===== config.mk =====
export PLATFORM = asap7
export DESIGN_NAME = i2c_regbank
export DESIGN_NICKNAME = d
export VERILOG_FILES = /design/src/rtl/i2c_regbank.sv
export SDC_FILE = /design/constraint.sdc
export NUM_CORES = 1
export LEC_CHECK = 0
export BUFFER_PORTS_ARGS = -buffer_cell BUFx2_ASAP7_75t_R
export CORE_MARGIN = 0.75
export CORE_UTILIZATION = 45
export CORNER = TC
export CTS_CLUSTER_DIAMETER = 8
export CTS_CLUSTER_SIZE = 28
export DETAILED_ROUTE_END_ITERATION = 7
export GPL_TIMING_DRIVEN = 1
export SYNTH_ARGS = -nofsm -noshare
export SYNTH_HDL_FRONTEND = slang
export SYNTH_SLANG_ARGS = --single-unit
export TNS_END_PERCENT = 100

===== constraint.sdc =====
# times in ps, capacitances in fF
create_clock -name clk -period 390 [get_ports clk]
set_clock_uncertainty 10 [all_clocks]
set_input_delay 78 -clock clk [delete_from_list [all_inputs] [get_ports clk]]
set_output_delay 78 -clock clk [all_outputs]
set_load 5 [all_outputs]

===== src/rtl/i2c_regbank.sv =====
// i2c_regbank: application register bank behind the I2C slave bus.
// Provides an ID register, CTRL/STATUS/LEVEL, an RX FIFO drained by I2C
// reads at 0x04, a write mailbox at 0x04 and eight scratch registers.
// The 0x08 scratch register drives gpio_out.
// Optional feature macro: I2C_REGBANK_IRQ_EN (THRESH register at 0x05 and irq).
module i2c_regbank #(
    parameter logic [7:0] CHIP_ID    = 8'hA5,
    parameter int         FIFO_DEPTH = 8
) (
    input  logic       clk,
    input  logic       rst,
    input  logic       rw,
    input  logic [7:0] addr,
    input  logic       wen,
    input  logic [7:0] wdata,
    input  logic       rdata_used,
    output logic [7:0] rdata,
    input  logic [7:0] in_data,
    input  logic       in_valid,
    output logic [7:0] mbox_data,
    output logic       mbox_valid,
    output logic [7:0] gpio_out,
    output logic       irq
);
    localparam int PTR_W = $clog2(FIFO_DEPTH);
    localparam int CNT_W = PTR_W + 1;

    logic [7:0]       mem [FIFO_DEPTH];
    logic [PTR_W-1:0] wr_ptr, rd_ptr;
    logic [CNT_W-1:0] count;
    logic             ovf;
    logic             irq_ena;
    logic [7:0]       scratch [8];
    logic [7:0]       thresh;
    logic [7:0]       level;
    logic [7:0]       rd_mux;

    logic is_empty, is_full, flush, pop, push_ok, ovf_set, ovf_clr;

    // rw carries no decode information; it is kept on the port list only.
    logic unused_rw;
    assign unused_rw = rw;

    assign level    = 8'(count);
    assign is_empty = (count == '0);
    assign is_full  = (count == CNT_W'(FIFO_DEPTH));
    // Flush beats a simultaneous push; a full FIFO drops the push even if a pop happens.
    assign flush    = wen && (addr == 8'h01) && wdata[0];
    assign pop      = rdata_used && (addr == 8'h04) && !is_empty && !flush;
    assign push_ok  = in_valid && !is_full && !flush;
    assign ovf_set  = in_valid && is_full && !flush;
    assign ovf_clr  = rdata_used && (addr == 8'h02);

    // FIFO pointers, occupancy and sticky overflow flag.
    always_ff @(posedge clk) begin
        if (rst || flush) begin
            wr_ptr <= '0;
            rd_ptr <= '0;
            count  <= '0;
        end else begin
            if (push_ok) wr_ptr <= wr_ptr + PTR_W'(1);
            if (pop)     rd_ptr <= rd_ptr + PTR_W'(1);
            case ({push_ok, pop})
                2'b10:   count <= count + CNT_W'(1);
                2'b01:   count <= count - CNT_W'(1);
                default: count <= count;
            endcase
        end
        if (rst)          ovf <= 1'b0;
        else if (ovf_set) ovf <= 1'b1;
        else if (ovf_clr) ovf <= 1'b0;
    end

    // FIFO storage; contents are discarded logically by resetting the pointers.
    always_ff @(posedge clk) begin
        if (push_ok) mem[wr_ptr] <= in_data;
    end

    // Software-writable registers, mailbox and its one-cycle valid strobe.
    always_ff @(posedge clk) begin
        if (rst) begin
            irq_ena    <= 1'b0;
            mbox_data  <= 8'h00;
            mbox_valid <= 1'b0;
            for (int i = 0; i < 8; i++) scratch[i] <= 8'h00;
        end else begin
            mbox_valid <= wen && (addr == 8'h04);
            if (wen && addr == 8'h01) irq_ena <= wdata[1];
            if (wen && addr == 8'h04) mbox_data <= wdata;
            if (wen && addr[7:3] == 5'b00001) scratch[addr[2:0]] <= wdata;
        end
    end

    assign gpio_out = scratch[0];

`ifdef I2C_REGBANK_IRQ_EN
    // Interrupt threshold register.
    always_ff @(posedge clk) begin
        if (rst)                       thresh <= 8'h01;
        else if (wen && addr == 8'h05) thresh <= wdata;
    end

    // Registered level interrupt: FIFO reached threshold or overflow seen.
    always_ff @(posedge clk) begin
        if (rst) irq <= 1'b0;
        else     irq <= irq_ena && ((level >= thresh) || ovf);
    end
`else
    assign thresh = 8'h00;
    assign irq    = 1'b0;
`endif

    // Read decode of the current address against the current state.
    always_comb begin
        rd_mux = 8'h00;
        if (addr[7:4] == 4'h0) begin
            case (addr[3:0])
                4'h0:    rd_mux = CHIP_ID;
                4'h1:    rd_mux = {6'b0, irq_ena, 1'b0};
                4'h2:    rd_mux = {5'b0, ovf, is_full, is_empty};
                4'h3:    rd_mux = level;
                4'h4:    rd_mux = is_empty ? 8'h00 : mem[rd_ptr];
                4'h5:    rd_mux = thresh;
                4'h6,
                4'h7:    rd_mux = 8'h00;
                default: rd_mux = scratch[addr[2:0]];
            endcase
        end
    end

    // Registered read data presented to the slave.
    always_ff @(posedge clk) begin
        if (rst) rdata <= 8'h00;
        else     rdata <= rd_mux;
    end
endmodule


==> impl_metrics.toml <==
[die]
dieArea_um2 = 312.2
placementRows = 59
die-width_um = 17.67
io_pins = 56
fp.dieH_um = 17.67
initial_core_util = 0.4575
core-area_um2 = 257.2

[sta]
fin_crit_ps = 340.6
setup_viol = 0
final_hold_viol_count = 0
fin_setup_tns_ps = 0
slew_headroom = 0.4306
rsz0062_at_grt = "false"
max_freq_ghz = 2.936
post-route-period-util = 0.8734
tightestPinTransition_ps = 182.2
slew_violations = 0

[power]
switching_share = 0.2371
combPwrFrac = 0.120
power_frac_seq = 0.454
net-switching-power_w = 0.0002930
cell_internal_pwr_w = 0.0009424
p_clk_frac = 0.426
leakagePower_nw = 119.3
powerDensity_mw_per_mm2 = 9651
ir_drop_v = 0.003515

[drt]
wl_m3_um = 1063
ant_nets = 0
wl_um = 2380
first_iter_violations = 184
routedWlPerCell_um = 2.188
via_per_inst = 7.419
wl_m2_um = 1117
drc = 0
vias = 8072
m4_length_um = 170
dr.pass1.iters = 4

[layout]
drive_above_1_share = 0.2701
finalInstanceArea_um2 = 128.0
num-nets-final = 989
diodes = 0
syn_to_final_growth_pct = 8.784

[clock_tree]
postCtsSetupBuffers = 0
cts_tree = "done"
cts_root_buf = "BUFx4"
cts_hold_buf = 0
ctsResizeCount = 0
htree_num_levels = 4
path_clk_slew_ps = 17
cts_max_path_buffers = 2
cts_num_sinks = 160
clock_latency_ps = 86
cts_made_buffers = 17

[synth]
syn_area_um2 = 117.7
ys_types = 42
ys_seq_area_frac = 0.3965
synth_fa_ha_area_frac = 0.001735
yosys.area_share.simple = 0.2580
synth_comb_area_leader = "simple AND/OR/NAND/NOR gates"
synth_cells = 925
synth_xor_area_frac = 0.002726
synth_compound_area_frac = 0.2290
postSynthAreaPerCell_um2 = 0.1272
ys_seq_elements = 160
syn-num-nets = 956
synth-warning-count = 1

[grt]
grt_use_total = 0.09073
grt_overflow = 0
grt_max_degree = 42
grt_pass1_wl_um = 3627
grt_pass1_vias = 6928

[placed_design]
placed_cell_area_um2 = 121.6
dp_hpwl_um = 1643
gp_congestion = 0.5422
portBuffers = 53

[worst_hold_path]
holdCritPathClass = "in2reg"

[setup_path]
crit_path_start_kind = "flip-flop"
cp_max_fo = 6
slowest_delay_ps = 71
worst-path-buf-inv = 1
crit_path_end_kind = "flip-flop"
worst_path_max_delay_cell = "DFFHQNx1"
worstPathRequired_ps = 463
crit_chain = "NAND3x1 -> OA21x2 -> NOR3x1 -> FAx1 -> INVx1 -> OR4x1 -> OA211x2 -> AO21x1"
path_class = "reg2reg"
cp_top_family = "simple AND/OR/NAND/NOR gates"
arrival_ps = 414

[run_status]
status = "finished, final reports clean"

[flow_run]
drv_cap = 0
## area by class of cell
class / instances / area (um^2)
Tie cell: 1 / 0.04374
Tap cell: 118 / 3.441
Timing Repair Buffer: 91 / 7.377
Clock buffer: 25 / 5.861
Fill cell: 1372 / 129.2
Inverter: 142 / 6.211
Multi-Input combinational cell: 545 / 57.82
Sequential cell: 160 / 46.67
Clock inverter: 6 / 0.5832
## final timing paths
check / startpoint / to / slack, ps / depth (start not counted)
setup / recovery: count[2] / count[2] / 49 / 8
hold / removal: in_valid / ovf / 13 / 2
setup reg to reg: count[2] / count[2] / 49 / 8
hold reg to reg: rd_ptr[0] / flip-flop / 55 / 2
## cells in the mapped netlist
cell	instances	area (um^2)
OA22x2	2	0.2916
OR5x1	4	0.4666
OA222x2	2	0.3499
OR2x2	4	0.3499
AO32x1	1	0.1166
NAND2x1	63	5.511
FAx1	1	0.2041
BUFx2	58	4.228
INVx1	142	6.211
NOR3x1	59	9.462
AOI211x1	2	0.3499
NOR2x1	12	1.050
AO33x2	1	0.1458
TIELOx1	1	0.04374
BUFx3	6	0.5249
OR3x1	29	2.537
OA221x2	1	0.2333
OA21x2	19	1.939
OR4x1	7	0.7144
NAND3x1	1	0.1604
AOI221x1	3	0.6124
BUFx5	1	0.1166
XNOR2x2	1	0.1604
AO211x2	1	0.2333
BUFx4f	1	0.1166
NOR2x2	1	0.1458
OAI21x1	9	1.050
AO22x1	1	0.1312
AND5x2	2	0.5832
NAND2x2	4	0.5832
BUFx12f	3	0.7873
DFFHQNx1	160	46.66
BUFx6f	8	1.166
OA211x2	63	7.348
AO21x2	20	2.041
AO21x1	124	10.85
AO221x1	7	1.021
AND2x2	16	1.400
XOR2x2	1	0.1604
AO31x2	1	0.2333
AND4x1	9	0.9185
AND3x1	74	6.474
## worst register-to-register path, stage delays in order (launching register included)
cell and delay [ps]:
DFFHQNx1 71, NAND3x1 41, OA21x2 41, NOR3x1 28, FAx1 33, INVx1 14
OR4x1 40, OA211x2 39, AO21x1 22
## flip-flops by register name (all words and copies together), names as in the netlist, named ones only
signal	flops
mem	64
scratch	64
rd_ptr	3
count	4
irq_ena	1
rdata	8
mbox_data	8
wr_ptr	3
ovf	1
mbox_valid	1
## layout by cell type (no fill, tap or decap), types with 3 or more instances in the layout
cell type,Yosys,routed
BUFx6f,8,3
AND3x1,74,74
BUFx3,6,36
NAND2x1,63,63
DFFHQNx1,160,159
OR5x1,4,4
OR4x1,7,7
OAI21x1,9,9
AO21x2,20,20
AND4x1,9,9
INVx1,142,142
BUFx24,0,5
OR3x1,29,29
BUFx10,0,16
OA21x2,19,19
BUFx2,58,53
OA211x2,63,63
AO21x1,124,124
OR2x2,4,4
NOR2x1,12,12
NAND2x2,4,4
AO221x1,7,7
AOI221x1,3,3
NOR3x1,59,59
AND2x2,16,16
## stage by stage
stage                     power [W]  instances  setup WS (ps)  hold WS (ps)    util
final                      0.001236       1088          49.37         13.49  0.4977
after global routing       0.001263       1088          37.03         8.644  0.4977
after CTS                  0.001239       1088          49.78         12.05  0.4977
after detailed placement  0.0007259       1057          12.41         54.13  0.4726
after global placement    0.0007254       1057          12.55         52.91  0.4726
after floorplan           0.0007043        925          35.15         53.64       -
## kinds of logic after synthesis
kind of cell               count (synthesis)
other                                      1
and+or+nand+nor                          285
adders and majority gates                  1
DFF                                      160
buffers and inverters                    219
AOI/OAI and AO/OA                        257
xor gates and xnor gates                   2
## power by group through the flow
stage / Combinational (W) / Sequential (W) / Clock [W]
floorplan: 0.000128 / 0.000576 / 0
global placement: 0.000147 / 0.000578 / 0
detailed placement: 0.000148 / 0.000578 / 0
CTS: 0.000148 / 0.000562 / 0.000529
global route: 0.000156 / 0.000562 / 0.000545
finish: 0.000148 / 0.000561 / 0.000526
## routing by layer
metal	vias to the layer above	GRT usage	part of all wire
M3	372	0.1600	0.45
M1	3201	-	-
M6	0	0	0
M2	4459	0.2474	0.47
M7	-	0	0
M4	40	0.02259	0.071
M5	0	0.01649	0.012
No activity file was read; power rests on OpenSTA's default activity.
